--- src/rtl/game_pkg.sv ---
// ============================================================================
// Module   : game_pkg
// Purpose  : Shared types and constants for the maze game controller:
//            state codes, VGA colour constants, default lives and a helper
//            that tells whether a state lets a level pointer run.
// Ports    : none (package)
// Revision : 1.0  initial release
// ============================================================================
`default_nettype none

package game_pkg;

  typedef enum logic [2:0] {
    ST_IDLE  = 3'd0,
    ST_LOAD  = 3'd1,
    ST_GRACE = 3'd2,
    ST_PLAY  = 3'd3,
    ST_SCARE = 3'd4,
    ST_WIN   = 3'd5,
    ST_OVER  = 3'd6
  } state_t;

  localparam logic [2:0] BLACK = 3'b000;
  localparam logic [2:0] RED   = 3'b100;
  localparam logic [2:0] GREEN = 3'b010;

  localparam int LIVES_DEFAULT = 3;

  // The pointer of the selected level is released only in these states.
  function automatic logic level_active(input state_t s);
    return (s == ST_GRACE) || (s == ST_PLAY);
  endfunction

endpackage : game_pkg

`default_nettype wire

--- src/rtl/game_level_sequencer_if.sv ---
// ============================================================================
// Module   : game_level_sequencer_if
// Purpose  : Bundles the level-pointer, VGA and control signals exchanged
//            between the game sequencer and its surroundings.
// Ports    : start_btn, video_on, lvlN_inside, lvlN_win, lvlN_rgb  (to seq)
//            move_tick, lvlN_rst, level_sel, lives, state_o, rgb_out (from seq)
//            modport slave  : the sequencer view
//            modport master : the environment view
// Revision : 1.0  initial release
// ============================================================================
`default_nettype none

interface game_level_sequencer_if;

  logic       start_btn;
  logic       video_on;
  logic       lvl1_inside;
  logic       lvl1_win;
  logic       lvl2_inside;
  logic       lvl2_win;
  logic [2:0] lvl1_rgb;
  logic [2:0] lvl2_rgb;

  logic       move_tick;
  logic       lvl1_rst;
  logic       lvl2_rst;
  logic       level_sel;
  logic [2:0] lives;
  logic [2:0] state_o;
  logic [2:0] rgb_out;

  modport slave (
    input  start_btn, video_on,
    input  lvl1_inside, lvl1_win, lvl2_inside, lvl2_win,
    input  lvl1_rgb, lvl2_rgb,
    output move_tick, lvl1_rst, lvl2_rst, level_sel, lives, state_o, rgb_out
  );

  modport master (
    output start_btn, video_on,
    output lvl1_inside, lvl1_win, lvl2_inside, lvl2_win,
    output lvl1_rgb, lvl2_rgb,
    input  move_tick, lvl1_rst, lvl2_rst, level_sel, lives, state_o, rgb_out
  );

endinterface : game_level_sequencer_if

`default_nettype wire

--- src/rtl/tick_divider.sv ---
// ============================================================================
// Module   : tick_divider
// Purpose  : Free-running modulo-TICK_DIV counter producing a one-cycle
//            movement strobe when the count sits at its last value.
// Ports    : clk       in   system clock
//            reset     in   synchronous active-low reset
//            move_tick out  strobe, high while count == TICK_DIV-1
// Revision : 1.0  initial release
// ============================================================================
`default_nettype none

module tick_divider #(
  parameter int TICK_DIV = 900000
) (
  input  wire logic clk,
  input  wire logic reset,
  output logic      move_tick
);

  localparam int CW = (TICK_DIV > 2) ? $clog2(TICK_DIV) : 1;
  localparam logic [CW-1:0] CNT_LAST = CW'(TICK_DIV - 1);
  localparam logic [CW-1:0] CNT_ONE  = CW'(1);

  logic [CW-1:0] count_q;
  logic [CW-1:0] count_d;

  always_comb begin
    count_d = count_q + CNT_ONE;
    if (count_q == CNT_LAST) begin
      count_d = '0;
    end
  end

  always_ff @(posedge clk) begin
    if (!reset) begin
      count_q <= '0;
    end else begin
      count_q <= count_d;
    end
  end

  // Decoded from the count so the strobe lines up with count == TICK_DIV-1.
  assign move_tick = (count_q == CNT_LAST);

endmodule : tick_divider

`default_nettype wire

--- src/rtl/game_level_sequencer.sv ---
// ============================================================================
// Module   : game_level_sequencer
// Purpose  : Top-level maze game controller. Sequences start screen, level 1,
//            level 2, scare screen, win screen and game-over; generates the
//            movement tick and per-level pointer resets; tracks lives and
//            muxes the selected level's pixel colour onto the VGA output.
// Ports    : clk    in   system clock
//            reset  in   synchronous active-low reset
//            bus    slave modport of game_level_sequencer_if
//                   (start_btn, video_on, level flags/colours in;
//                    move_tick, level resets, level_sel, lives, state_o,
//                    rgb_out out)
// Revision : 1.0  initial release
// ============================================================================
`default_nettype none

module game_level_sequencer
  import game_pkg::*;
#(
  parameter int TICK_DIV    = 900000,
  parameter int GRACE_TICKS = 8,
  parameter int SCARE_TICKS = 180,
  parameter int LIVES       = LIVES_DEFAULT
) (
  input  wire logic             clk,
  input  wire logic             reset,
  game_level_sequencer_if.slave bus
);

  // Phase counter is shared by GRACE and SCARE; size it for the larger one.
  localparam int PH_MAX = (GRACE_TICKS > SCARE_TICKS) ? GRACE_TICKS : SCARE_TICKS;
  localparam int PW     = $clog2(PH_MAX + 1);

  localparam logic [PW-1:0] GRACE_LAST = PW'(GRACE_TICKS - 1);
  localparam logic [PW-1:0] SCARE_LAST = PW'(SCARE_TICKS - 1);
  localparam logic [PW-1:0] PH_ONE     = PW'(1);
  localparam logic [2:0]    LIVES_INIT = 3'(LIVES);

  logic          move_tick;

  state_t        state_q,     state_d;
  logic          level_sel_q, level_sel_d;
  logic [2:0]    lives_q,     lives_d;
  logic [PW-1:0] phase_q,     phase_d;
  logic          start_btn_q;
  logic          lvl1_rst_q,  lvl1_rst_d;
  logic          lvl2_rst_q,  lvl2_rst_d;

  logic          start_edge;
  logic          cur_win;
  logic          cur_inside;
  logic [2:0]    rgb_sel;

  tick_divider #(
    .TICK_DIV (TICK_DIV)
  ) u_tick_divider (
    .clk       (clk),
    .reset     (reset),
    .move_tick (move_tick)
  );

  assign start_edge = bus.start_btn & ~start_btn_q;
  assign cur_win    = level_sel_q ? bus.lvl2_win    : bus.lvl1_win;
  assign cur_inside = level_sel_q ? bus.lvl2_inside : bus.lvl1_inside;

  always_comb begin
    state_d     = state_q;
    level_sel_d = level_sel_q;
    lives_d     = lives_q;
    phase_d     = phase_q;

    case (state_q)
      ST_IDLE, ST_WIN, ST_OVER: begin
        if (start_edge) begin
          state_d     = ST_LOAD;
          level_sel_d = 1'b0;
          lives_d     = LIVES_INIT;
        end
      end

      ST_LOAD: begin
        // Clearing the phase here means a tick landing on GRACE entry is
        // not counted toward the grace period.
        state_d = ST_GRACE;
        phase_d = '0;
      end

      ST_GRACE: begin
        if (move_tick) begin
          if (phase_q == GRACE_LAST) begin
            state_d = ST_PLAY;
          end else begin
            phase_d = phase_q + PH_ONE;
          end
        end
      end

      ST_PLAY: begin
        // Reaching the goal wins over leaving the path in the same cycle.
        if (cur_win) begin
          if (!level_sel_q) begin
            state_d     = ST_LOAD;
            level_sel_d = 1'b1;
          end else begin
            state_d = ST_WIN;
          end
        end else if (!cur_inside) begin
          state_d = ST_SCARE;
          phase_d = '0;
          if (lives_q != 3'd0) begin
            lives_d = lives_q - 3'd1;
          end
        end
      end

      ST_SCARE: begin
        if (move_tick) begin
          if (phase_q == SCARE_LAST) begin
            state_d = (lives_q == 3'd0) ? ST_OVER : ST_LOAD;
          end else begin
            phase_d = phase_q + PH_ONE;
          end
        end
      end

      default: begin
        state_d = ST_IDLE;
      end
    endcase

    // Registered from the next state so the resets change together with it.
    lvl1_rst_d = ~(level_active(state_d) & ~level_sel_d);
    lvl2_rst_d = ~(level_active(state_d) &  level_sel_d);
  end

  always_ff @(posedge clk) begin
    if (!reset) begin
      state_q     <= ST_IDLE;
      level_sel_q <= 1'b0;
      lives_q     <= LIVES_INIT;
      phase_q     <= '0;
      start_btn_q <= 1'b0;
      lvl1_rst_q  <= 1'b1;
      lvl2_rst_q  <= 1'b1;
    end else begin
      state_q     <= state_d;
      level_sel_q <= level_sel_d;
      lives_q     <= lives_d;
      phase_q     <= phase_d;
      start_btn_q <= bus.start_btn;
      lvl1_rst_q  <= lvl1_rst_d;
      lvl2_rst_q  <= lvl2_rst_d;
    end
  end

  always_comb begin
    rgb_sel = BLACK;
    if (bus.video_on) begin
      case (state_q)
        ST_GRACE, ST_PLAY: rgb_sel = level_sel_q ? bus.lvl2_rgb : bus.lvl1_rgb;
        ST_SCARE:          rgb_sel = RED;
        ST_WIN:            rgb_sel = GREEN;
        default:           rgb_sel = BLACK;
      endcase
    end
  end

  assign bus.move_tick = move_tick;
  assign bus.lvl1_rst  = lvl1_rst_q;
  assign bus.lvl2_rst  = lvl2_rst_q;
  assign bus.level_sel = level_sel_q;
  assign bus.lives     = lives_q;
  assign bus.state_o   = state_q;
  assign bus.rgb_out   = rgb_sel;

endmodule : game_level_sequencer

`default_nettype wire

--- src/flat_wrapper.sv ---
// flat-port wrapper written by rule: the top's interface ports become plain ports
module game_level_sequencer_flat import game_pkg::*;
#(
  parameter int TICK_DIV    = 900000,
  parameter int GRACE_TICKS = 8,
  parameter int SCARE_TICKS = 180,
  parameter int LIVES       = LIVES_DEFAULT
)
  (clk, reset, bus_start_btn, bus_video_on, bus_lvl1_inside, bus_lvl1_win, bus_lvl2_inside, bus_lvl2_win, bus_lvl1_rgb, bus_lvl2_rgb, bus_move_tick, bus_lvl1_rst, bus_lvl2_rst, bus_level_sel, bus_lives, bus_state_o, bus_rgb_out);
  game_level_sequencer_if bus_i ();
  input  wire logic clk;
  input  wire logic reset;
  input wire logic [$bits(bus_i.start_btn)-1:0] bus_start_btn;
  input wire logic [$bits(bus_i.video_on)-1:0] bus_video_on;
  input wire logic [$bits(bus_i.lvl1_inside)-1:0] bus_lvl1_inside;
  input wire logic [$bits(bus_i.lvl1_win)-1:0] bus_lvl1_win;
  input wire logic [$bits(bus_i.lvl2_inside)-1:0] bus_lvl2_inside;
  input wire logic [$bits(bus_i.lvl2_win)-1:0] bus_lvl2_win;
  input wire logic [$bits(bus_i.lvl1_rgb)-1:0] bus_lvl1_rgb;
  input wire logic [$bits(bus_i.lvl2_rgb)-1:0] bus_lvl2_rgb;
  output wire logic [$bits(bus_i.move_tick)-1:0] bus_move_tick;
  output wire logic [$bits(bus_i.lvl1_rst)-1:0] bus_lvl1_rst;
  output wire logic [$bits(bus_i.lvl2_rst)-1:0] bus_lvl2_rst;
  output wire logic [$bits(bus_i.level_sel)-1:0] bus_level_sel;
  output wire logic [$bits(bus_i.lives)-1:0] bus_lives;
  output wire logic [$bits(bus_i.state_o)-1:0] bus_state_o;
  output wire logic [$bits(bus_i.rgb_out)-1:0] bus_rgb_out;
  assign bus_i.start_btn = bus_start_btn;
  assign bus_i.video_on = bus_video_on;
  assign bus_i.lvl1_inside = bus_lvl1_inside;
  assign bus_i.lvl1_win = bus_lvl1_win;
  assign bus_i.lvl2_inside = bus_lvl2_inside;
  assign bus_i.lvl2_win = bus_lvl2_win;
  assign bus_i.lvl1_rgb = bus_lvl1_rgb;
  assign bus_i.lvl2_rgb = bus_lvl2_rgb;
  assign bus_move_tick = bus_i.move_tick;
  assign bus_lvl1_rst = bus_i.lvl1_rst;
  assign bus_lvl2_rst = bus_i.lvl2_rst;
  assign bus_level_sel = bus_i.level_sel;
  assign bus_lives = bus_i.lives;
  assign bus_state_o = bus_i.state_o;
  assign bus_rgb_out = bus_i.rgb_out;
  game_level_sequencer #(.TICK_DIV(TICK_DIV), .GRACE_TICKS(GRACE_TICKS), .SCARE_TICKS(SCARE_TICKS), .LIVES(LIVES)) u_core (.clk(clk), .reset(reset), .bus(bus_i));
endmodule
--- config.mk ---
export PLATFORM = asap7
export DESIGN_NAME = game_level_sequencer_flat
export DESIGN_NICKNAME = d
export VERILOG_FILES = /design/src/rtl/game_pkg.sv /design/src/rtl/game_level_sequencer_if.sv /design/src/rtl/tick_divider.sv /design/src/rtl/game_level_sequencer.sv /design/src/flat_wrapper.sv
export SDC_FILE = /design/constraint.sdc
export NUM_CORES = 1
export LEC_CHECK = 0
export ABC_AREA = 1
export BUFFER_PORTS_ARGS = -buffer_cell BUFx2_ASAP7_75t_R
export CORE_ASPECT_RATIO = 1.1
export CORE_MARGIN = 1.2
export CORE_UTILIZATION = 60
export CORNER = TC
export CTS_BUF_LIST = BUFx16f_ASAP7_75t_R
export DETAILED_ROUTE_END_ITERATION = 16
export PLACE_DENSITY = 0.85
export SETUP_SLACK_MARGIN = 40.0
export SLEW_MARGIN = 40
export SYNTH_ARGS = -nofsm -noshare
export SYNTH_HDL_FRONTEND = slang
export SYNTH_SLANG_ARGS = --single-unit
--- constraint.sdc ---
# times in ps, capacitances in fF
create_clock -name clk -period 330 [get_ports clk]
set_input_delay 33 -clock clk [delete_from_list [all_inputs] [get_ports clk]]
set_output_delay 33 -clock clk [all_outputs]
set_load 0.5 [all_outputs]
==> results of run 1 <==
-- power by group --
part | internal, mW | switching (mW)
Clock | 0.106 | 0.0554
Sequential | 0.154 | 0.0124
Combinational | 0.0711 | 0.103
-- worst max-delay path, delay by kind of cell (launching register included) --
| kind | cells | cell delay, ps |
|---|---|---|
| simple gates | 6 | 138 |
| buf+inv | 1 | 30 |
| compound gates | 1 | 14 |
| flops | 1 | 79 |
-- worst paths after layout --
path | start | slack [ps] | cells past startpoint | end
max | u_core.bus.state_o[1]$_SDFF_PN0_ | 49 | 8 | u_core.phase_q[0]$_SDFFE_PN0P_
max reg2reg | u_core.bus.state_o[1]$_SDFF_PN0_ | 49 | 8 | u_core.phase_q[0]$_SDFFE_PN0P_
min reg2reg | u_core.u_tick_divider.count_q[17]$_SDFF_PP0_ | 57 | 1 | u_core.u_tick_divider.count_q[17]$_SDFF_PP0_
min | bus_start_btn | 16 | 2 | u_core.start_btn_q$_SDFF_PN0_
-- cell type report --
| type | count | area (um^2) | area share |
|---|---|---|---|
| inverters | 49 | 2.449 | 0.05556 |
| flip-flops and latches | 38 | 11.12 | 0.2523 |
| repair buffers | 34 | 2.654 | 0.06019 |
| clock buffers | 5 | 1.604 | 0.03638 |
| multi-input cells | 226 | 24.35 | 0.5522 |
| well taps | 60 | 1.750 | 0.03968 |
| clock inverters | 3 | 0.1604 | 0.003638 |
-- synthesized netlist by cell type (all sizes together) --
library cell | instances | area share
NOR2 | 43 | 0.10
AO21 | 16 | 0.036
AND2 | 14 | 0.031
NAND2 | 62 | 0.15
AO32 | 1 | 0.0030
INV | 49 | 0.062
AOI21 | 24 | 0.071
OA21 | 9 | 0.023
NOR3 | 2 | 0.011
AOI22 | 1 | 0.0037
XNOR2 | 3 | 0.012
XOR2 | 6 | 0.024
BUF | 8 | 0.038
AND3 | 18 | 0.062
OAI21 | 9 | 0.027
OR3 | 5 | 0.011
NAND3 | 11 | 0.045
DFFHQN | 38 | 0.28
AND4 | 2 | 0.0052
-- layer usage --
metal  wire [um]  vias to the layer above
M3           311                       85
M2           225                     1297
M4            41                       20
M5            21                        0
M1             -                     1073
M7             0                        -
M6             0                        0
-- flip-flops by register name, summed over array words and instances (netlist names) --
register                       flops
u_core.bus.level_sel               1
u_core.start_btn_q                 1
u_core.u_tick_divider.count_q     20
u_core.bus.lvl1_rst                1
u_core.bus.lvl2_rst                1
u_core.phase_q                     8
u_core.bus.lives                   3
u_core.bus.state_o                 3
-- cells by family (layout without fill, tap and decap cells) --
kind of cell / count (synthesis) / in the layout / share of synthesized area
AOI/OAI and AO/OA: 60 / 60 / 0.1638
xor gates and xnor gates: 9 / 9 / 0.03668
buffers and inverters: 57 / 91 / 0.09967
DFF: 38 / 38 / 0.2816
and+or+nand+nor: 157 / 157 / 0.4183
-- what timing repair did --
action / CTS / global route
gates resized for setup: 2 / 2
pin swaps: 0 / 2
endpoints found under the setup margin: 10 / 9
setup buffers: 2 / 3
-- per-stage QoR --
stage | std cells | hold slack (ps) | worst slack, ps | utilization | instance area, um^2
4_1_cts | 412 | 15.60 | 42.46 | 0.7052 | 43.80
2_1_floorplan | 321 | 40.06 | 62.67 | - | 39.35
3_5_place_dp | 402 | 56.68 | 35.33 | 0.6725 | 41.77
5_1_grt | 415 | 15.89 | 40.84 | 0.7099 | 44.09
6_report | 415 | 15.53 | 49.07 | 0.7099 | 44.09
3_3_place_gp | 402 | 56.74 | 37.12 | 0.6725 | 41.77
-- cells in the final DEF, fill, tap and decap left out --
cell type	instances
NAND3x1	11
INVx11	1
AND3x4	7
OR3x1	5
INVx1	42
AND2x2	14
BUFx16f	5
AO21x1	15
NOR2x2	6
OA21x2	9
BUFx2	26
NOR3x1	1
BUFx6f	1
DFFHQNx1	35
AND3x2	3
AND3x1	8
NAND2x1	55
XNOR2x2	3
INVx4	2
INVx2	7
AO32x1	1
DFFHQNx2	3
BUFx3	7
AOI21x1	24
XOR2x2	6
OAI21x1	9
NAND2x2	7
NOR2x1	37
NOR3x2	1
AO21x2	1
AOI22x1	1
AND4x1	2
==> out/qor.txt, run 1 <==
global route hottest layer: M3
Synth cell types: 30
worst rel slew slack: 0.5402
area of the mapped netlist: 39.35 um^2
# DRC: 0
H-tree levels: 2
GR M2 Demand/Resource: 0.1430
Cells after Synth: 321
Slew Limit Fails: 0
fillers: 318
clk slew on worst S/H paths: 10 ps
antenna cells: 0
area delta synth->final: 12.04%
CTS Hold Bufs: 0
Synth Net Count: 335
post-route clock skew: 2.557 ps
CTS root buf: BUFx16f
Final min period: 280.9 ps
max-cap violations: 0
CP Class: flop to flop
pwr dens: 11,400 nW/um^2
boundary pin count: 27
DIE AREA: 110.2 um^2
Core Area: 62.11 um^2
Max clock buf depth: 2
CP Max Fanout: 8
Synth warnings: 1
Synth Register Bits: 38
Chip Height: 10.89 um
Critical Path End Type: flop
largest net degree at the start of global routing: 13
GR Overflow Total: 0
syn_area_per_cell: 0.1226 um^2
Final Power: 0.5026 mW
IO buf count: 26
DR pass1 iterations: 3
HP Class: input pin to flop
ordered list of cells on the worst path: BUFx6f -> NAND2x1 -> NOR2x1 -> NAND3x1 -> NAND3x1 -> NOR2x2 -> NAND2x1 -> AOI21x1
Final Setup Violations: 0
CP peak stage delay: 79 ps
number of global-route vias before repair: 2,383
FMAX: 3560 MHz
post-synthesis sequential area ratio: 0.2816
fin crit share: 0.8513
layout cell share with drive strength beyond 1: 0.3070
clock sinks: 38
TritonCTS clock tree: built
CTS buffer count: 5
routability congestion estimate: 0.5520
Initial Util: 0.6336
M3 Use GR: 0.1438
CP max-delay cell: DFFHQNx2
Pleak: 40.33 nW
Die Width: 10.12 um
dpl hpwl: 472.6 um
setup total negative slack: 0 ps
Vias/cell: 5.964
final net count: 368
post-route ant nets: 0
M4 usage: 0.01685
CP required: 351 ps
Startpoint Class: flop
RSZ-0062 raised after global routing: false
Vias: 2,475
number of cell rows: 30
CP Data Arrival Time: 302 ps
worst skew pair latency: 40 ps
final hold vios: 0
Peak VDD IR: 4.043 mV
first-pass GRT wire length: 1.003 mm
Least-Margin Pin Slew: 147.1 ps
DR iter-0 viols: 36
status: complete, no violations
final wirelength: 599 um
DR WL/cell: 1.443 um
total global-route track usage: 0.06816
No activity file was read; power rests on OpenSTA's default activity.
==> run 2, diff against run 1 <==
- CTS_BUF_LIST: BUFx16f_ASAP7_75t_R -> unset
==> run 2 against run 1 <==
  * Via count increased by 7.0%
  * Largest power group unchanged
  * Global-route usage about the same
  * Setup slack got worse by 8.3 ps
  * Critical endpoint is now bus_rgb_out[2]
  * Clock skew increased by 3.2 ps
  * Fmax decreased by 2.9%
  * Core utilization increased by 2.2 points
  * Hold slack got worse by 4.3 ps
  * Wire length increased by 10%
  * Sequential power about the same
  * Total power decreased by 11%
  * Design area increased by 3.0%
  * Combinational power increased by 15%
==> out/qor.txt, run 2 (synthesis results as in run 1) <==
status: complete, no violations
DR iter-0 viols: 49
Hold Path End: u_core.start_btn_q$_SDFF_PN0_
R2R Path Start: u_core.bus.state_o[1]$_SDFF_PN0_
Initial Util: 0.6336
most common cell after layout, fill and taps aside: NAND2x1
Die Width: 10.12 um
dpl hpwl: 472.6 um
clk slew on worst S/H paths: 36 ps
HP Class: input pin to flop
CTS buffer count: 5
post-route ant nets: 0
GR Overflow Total: 0
Core Area: 62.11 um^2
min-delay src: bus_start_btn
Pleak: 43.03 nW
Final Setup Violations: 0
routability congestion estimate: 0.5520
final wirelength: 660 um
fin crit share: 0.8765
footprint of the multi-input gates: 24.67 um^2
Chip Height: 10.89 um
Reg2Reg Capture Point: u_core.phase_q[6]$_SDFFE_PN0P_
CP Class: flop to output pin
Slew Limit Fails: 0
M3 WL: 354 um
FMAX: 3457 MHz
setup slack, reg-to-reg: 43 ps
routed wl M4: 45 um
commonest cells after routing, fill and taps aside: 53 x NAND2x1, 41 x INVx1, 36 x NOR2x1
WHS Path Cells: 3
top layer in use: M5
antenna cells: 0
DR WL/cell: 1.510 um
Vias: 2,649
pwr dens: 9818 nW/um^2
post-route clock skew: 5.748 ps
DIE AREA: 110.2 um^2
worst rel slew slack: 0.5348
worst skew pair latency: 53 ps
TritonCTS clock tree: built
area occupied by registers: 11.12 um^2
IO buf count: 26
clock sinks: 38
Critical Path End Type: output pin
CP Max Fanout: 4
Startpoint Class: flop
CP Data Arrival Time: 256 ps
Vias/cell: 6.062
number of cell rows: 30
Reg with most FFs: u_core.u_tick_divider.count_q
Largest regs: u_core.u_tick_divider.count_q x20, u_core.phase_q x8
pre-CTS setup slack: 35.33 ps
H-tree levels: 2
Max clock buf depth: 2
WL M2: 243 um
layout cell share with drive strength beyond 1: 0.3634
Final Power: 0.4460 mW
DR pass1 iterations: 4
area delta synth->final: 15.45%
Final min period: 289.2 ps
first-pass GRT wire length: 1.016 mm
max-cap violations: 0
Peak VDD IR: 2.875 mV
CTS root buf: BUFx2
fillers: 305
Least-Margin Pin Slew: 148.9 ps
largest net degree at the start of global routing: 13
CP required: 297 ps
setup total negative slack: 0 ps
final hold vios: 0
post-route setup slack: 40.76 ps
worst r2r path cells: 10
Largest register FFs: 20
RSZ-0062 raised after global routing: true
total global-route track usage: 0.06861
# DRC: 0
boundary pin count: 27
number of global-route vias before repair: 2,418
final net count: 390
==> run 2: cell type report <==
class | instances | share of cell area
well taps | 60 | 0.03851
clock buffers | 8 | 0.01669
multi-input cells | 226 | 0.5430
repair buffers | 56 | 0.1030
inverters | 49 | 0.05392
flip-flops and latches | 38 | 0.2449
==> run 2: critical path, cell delays in order, from the launching register on <==
cell and delay [ps]:
DFFHQNx2 87, INVx11 13, NAND2x2 11, INVx2 13
OA21x2 22, OA21x2 21, OA21x2 20, BUFx3 16
==> run 2: metal layers <==
layer | vias to the layer above | track usage
M5 | 0 | 0.01821
M1 | 1116 | -
M6 | 0 | 0
M2 | 1418 | 0.1443
M3 | 96 | 0.1479
M7 | - | 0
M4 | 19 | 0.01910
==> run 2: where the power goes <==
| group | internal, mW | switching (mW) |
|---|---|---|
| Combinational | 0.0893 | 0.113 |
| Clock | 0.0365 | 0.0440 |
| Sequential | 0.151 | 0.0127 |
==> run 2: per-stage QoR <==
stage                 util  hold WS, ps  cells  instance area (um^2)
floorplan                -        40.06    321                 39.35
global placement    0.6725        56.74    402                 41.77
detailed placement  0.6725        56.68    402                 41.77
CTS                 0.6977        1.440    418                 43.33
global route        0.7315        7.740    437                 45.43
finish              0.7315        11.24    437                 45.43
==> run 2: what timing repair did <==
item	4_1_cts	5_1_grt
hold buffers	1	1
hold endpoints to repair	1	2
resized for setup	5	10
endpoints found under the setup margin	12	22
pin swaps	4	6
setup buffers	7	18
==> run 2: worst max path at each step <==
| stage | to | startpoint | slack (ps) |
|---|---|---|---|
| after CTS | bus_rgb_out[2] | u_core.bus.state_o[1]$_SDFF_PN0_ | 37 |
| after global placement | u_core.phase_q[4]$_SDFFE_PN0P_ | u_core.bus.state_o[1]$_SDFF_PN0_ | 37 |
| after floorplan | u_core.u_tick_divider.count_q[15]$_SDFF_PP0_ | u_core.u_tick_divider.count_q[0]$_SDFF_PP0_ | 63 |
| after global routing | bus_rgb_out[2] | u_core.bus.state_o[1]$_SDFF_PN0_ | 31 |
| after detailed placement | u_core.phase_q[5]$_SDFFE_PN0P_ | u_core.bus.state_o[1]$_SDFF_PN0_ | 35 |
| final | bus_rgb_out[2] | u_core.bus.state_o[1]$_SDFF_PN0_ | 41 |
==> run 3, diff against run 2 <==
- GPL_TIMING_DRIVEN: unset -> 0
==> run 3 against run 2 <==
  * Total power rose by 1.1%
  * First-iteration DRC count shrank 16%
  * Setup slack got worse by 2.1 ps
  * Cell count grew 2.1%
  * Non-clock buffer count grew 9
  * Fmax fell by 0.74%
  * Combinational power rose by 9.9%
  * Wire length fell by 5.9%
  * Critical endpoint unchanged
==> out/qor.txt, run 3 (synthesis results as in run 1) <==
Pleak: 45.99 nW
GR M2 Demand/Resource: 0.1391
routability congestion estimate: 0.5731
clk slew on worst S/H paths: 40 ps
Initial Util: 0.6336
Startpoint Class: flop
layout cell share with drive strength beyond 1: 0.3653
sw frac: 0.3915
fillers: 312
CP Class: flop to output pin
DR pass1 iterations: 3
Hold Path End: u_core.start_btn_q$_SDFF_PN0_
final hold vios: 0
DR WL/cell: 1.392 um
Hold WS: 8.329 ps
area occupied by registers: 11.10 um^2
number of global-route vias before repair: 2,460
IO buf count: 25
max-cap violations: 0
M3 Use GR: 0.1481
crit path buf inv count: 4
Largest register FFs: 20
min-delay src: bus_start_btn
CP required: 297 ps
fin crit share: 0.8830
setup total negative slack: 0 ps
footprint of the multi-input gates: 24.47 um^2
DIE AREA: 110.2 um^2
CP max-delay cell: DFFHQNx1
final wirelength: 621 um
TritonCTS clock tree: built
Crit path top cell by count: OA21x2
total global-route track usage: 0.06856
dpl hpwl: 464.1 um
Peak VDD IR: 2.967 mV
boundary pin count: 27
Largest regs: u_core.u_tick_divider.count_q x20, u_core.phase_q x8
largest net degree at the start of global routing: 14
post-route clock skew: 5.241 ps
WHS Path Cells: 3
Max clock buf depth: 2
Die Width: 10.12 um
CP Data Arrival Time: 258 ps
setup slack, reg-to-reg: 49 ps
power share of the combinational group: 0.492
Reg2Reg Capture Point: u_core.u_tick_divider.count_q[13]$_SDFF_PP0_
post-layout util: 0.7505
# DRC: 0
clock sinks: 38
status: complete, no violations
number of cell rows: 30
Reg with most FFs: u_core.u_tick_divider.count_q
Least-Margin Pin Slew: 66.40 ps
CTS root buf: BUFx2
DR iter-0 viols: 41
CTS buffer count: 5
Final min period: 291.4 ps
pwr dens: 9678 nW/um^2
RSZ-0062 raised after global routing: true
Final Setup Violations: 0
Vias: 2,588
commonest cells after routing, fill and taps aside: 54 x NAND2x1, 41 x INVx1, 37 x DFFHQNx1
first-pass GRT wire length: 1.008 mm
Vias/cell: 5.803
internal power: 0.2745 mW
post-route ant nets: 0
Clock power frac: 0.159
ordered list of cells on the worst path: BUFx12 -> INVx11 -> NAND2x2 -> INVx2 -> OA21x2 -> OA21x2 -> OA21x2 -> BUFx3
worst skew pair latency: 56 ps
R2R Path Start: u_core.u_tick_divider.count_q[0]$_SDFF_PP0_
GR Overflow Total: 0
Slew Limit Fails: 0
CP Max Fanout: 4
antenna cells: 0
H-tree levels: 2
Critical Path End Type: output pin
M4 usage: 0.01723
worst r2r path cells: 8
Core Area: 62.11 um^2
FMAX: 3432 MHz
final net count: 399
global route hottest layer: M3
area delta synth->final: 18.45%
Chip Height: 10.89 um
worst rel slew slack: 0.7925
HP Class: input pin to flop
sw power: 0.1766 mW
Crit path max-delay family: buffers and inverters
most common cell after layout, fill and taps aside: NAND2x1
CP peak stage delay: 60 ps
Reg power frac: 0.349
==> run 3: final cells by class <==
| cell class | count | share of cell area |
|---|---|---|
| clock inverter | 3 | 0.005317 |
| inverter | 49 | 0.05255 |
| sequential | 38 | 0.2380 |
| timing repair buffer | 57 | 0.1032 |
| buffer | 8 | 0.03065 |
| clock buffer | 5 | 0.007820 |
| tap | 60 | 0.03754 |
| multi-input combinational | 226 | 0.5249 |
==> run 3: stage by stage <==
stage               setup slack, ps  total power [mW]  instances  area [um^2]
floorplan                     62.67            0.3293        321        39.35
global placement              43.31            0.3536        406        42.92
detailed placement            42.04            0.3545        406        42.92
CTS                           35.81            0.4380        425        44.56
global route                  29.38            0.4648        446        46.61
finish                        38.61            0.4511        446        46.61
==> run 3: routing by layer <==
metal  up-vias  routed length (um)
M1        1136                   -
M2        1369                 235
M3          67                 328
M4          16                  35
M5           0                  22
M6           0                   0
M7           -                   0
==> run 3: worst max-delay path by stage <==
stage / start / end / depth (start not counted)
final: u_core.bus.state_o[1]$_SDFF_PN0_ / bus_rgb_out[2] / 8
after global routing: u_core.bus.state_o[1]$_SDFF_PN0_ / bus_rgb_out[2] / 8
after CTS: u_core.bus.state_o[1]$_SDFF_PN0_ / bus_rgb_out[2] / 8
after detailed placement: u_core.u_tick_divider.count_q[0]$_SDFF_PP0_ / u_core.u_tick_divider.count_q[11]$_SDFF_PP0_ / 8
after global placement: u_core.u_tick_divider.count_q[0]$_SDFF_PP0_ / u_core.u_tick_divider.count_q[11]$_SDFF_PP0_ / 8
after floorplan: u_core.u_tick_divider.count_q[0]$_SDFF_PP0_ / u_core.u_tick_divider.count_q[15]$_SDFF_PP0_ / 8
==> run 3: repair_timing <==
action,in CTS,in global routing
hold buffers,2,0
setup buffers,9,21
endpoints found under the hold margin,3,0
setup endpoints to repair,3,21
pin swaps,2,13
resized for setup,4,4
==> run 3: power by group through the flow <==
stage,Combinational (mW),Clock [mW],Sequential (mW)
after floorplan,0.165,0,0.164
after global placement,0.189,0,0.165
after detailed placement,0.189,0,0.165
after CTS,0.208,0.0722,0.158
after global routing,0.232,0.0749,0.158
final,0.222,0.0718,0.158
==> run 3: worst min-delay path, cell delays in order <==
cell and delay (ps):
BUFx2 15, BUFx2 18, AND2x2 19
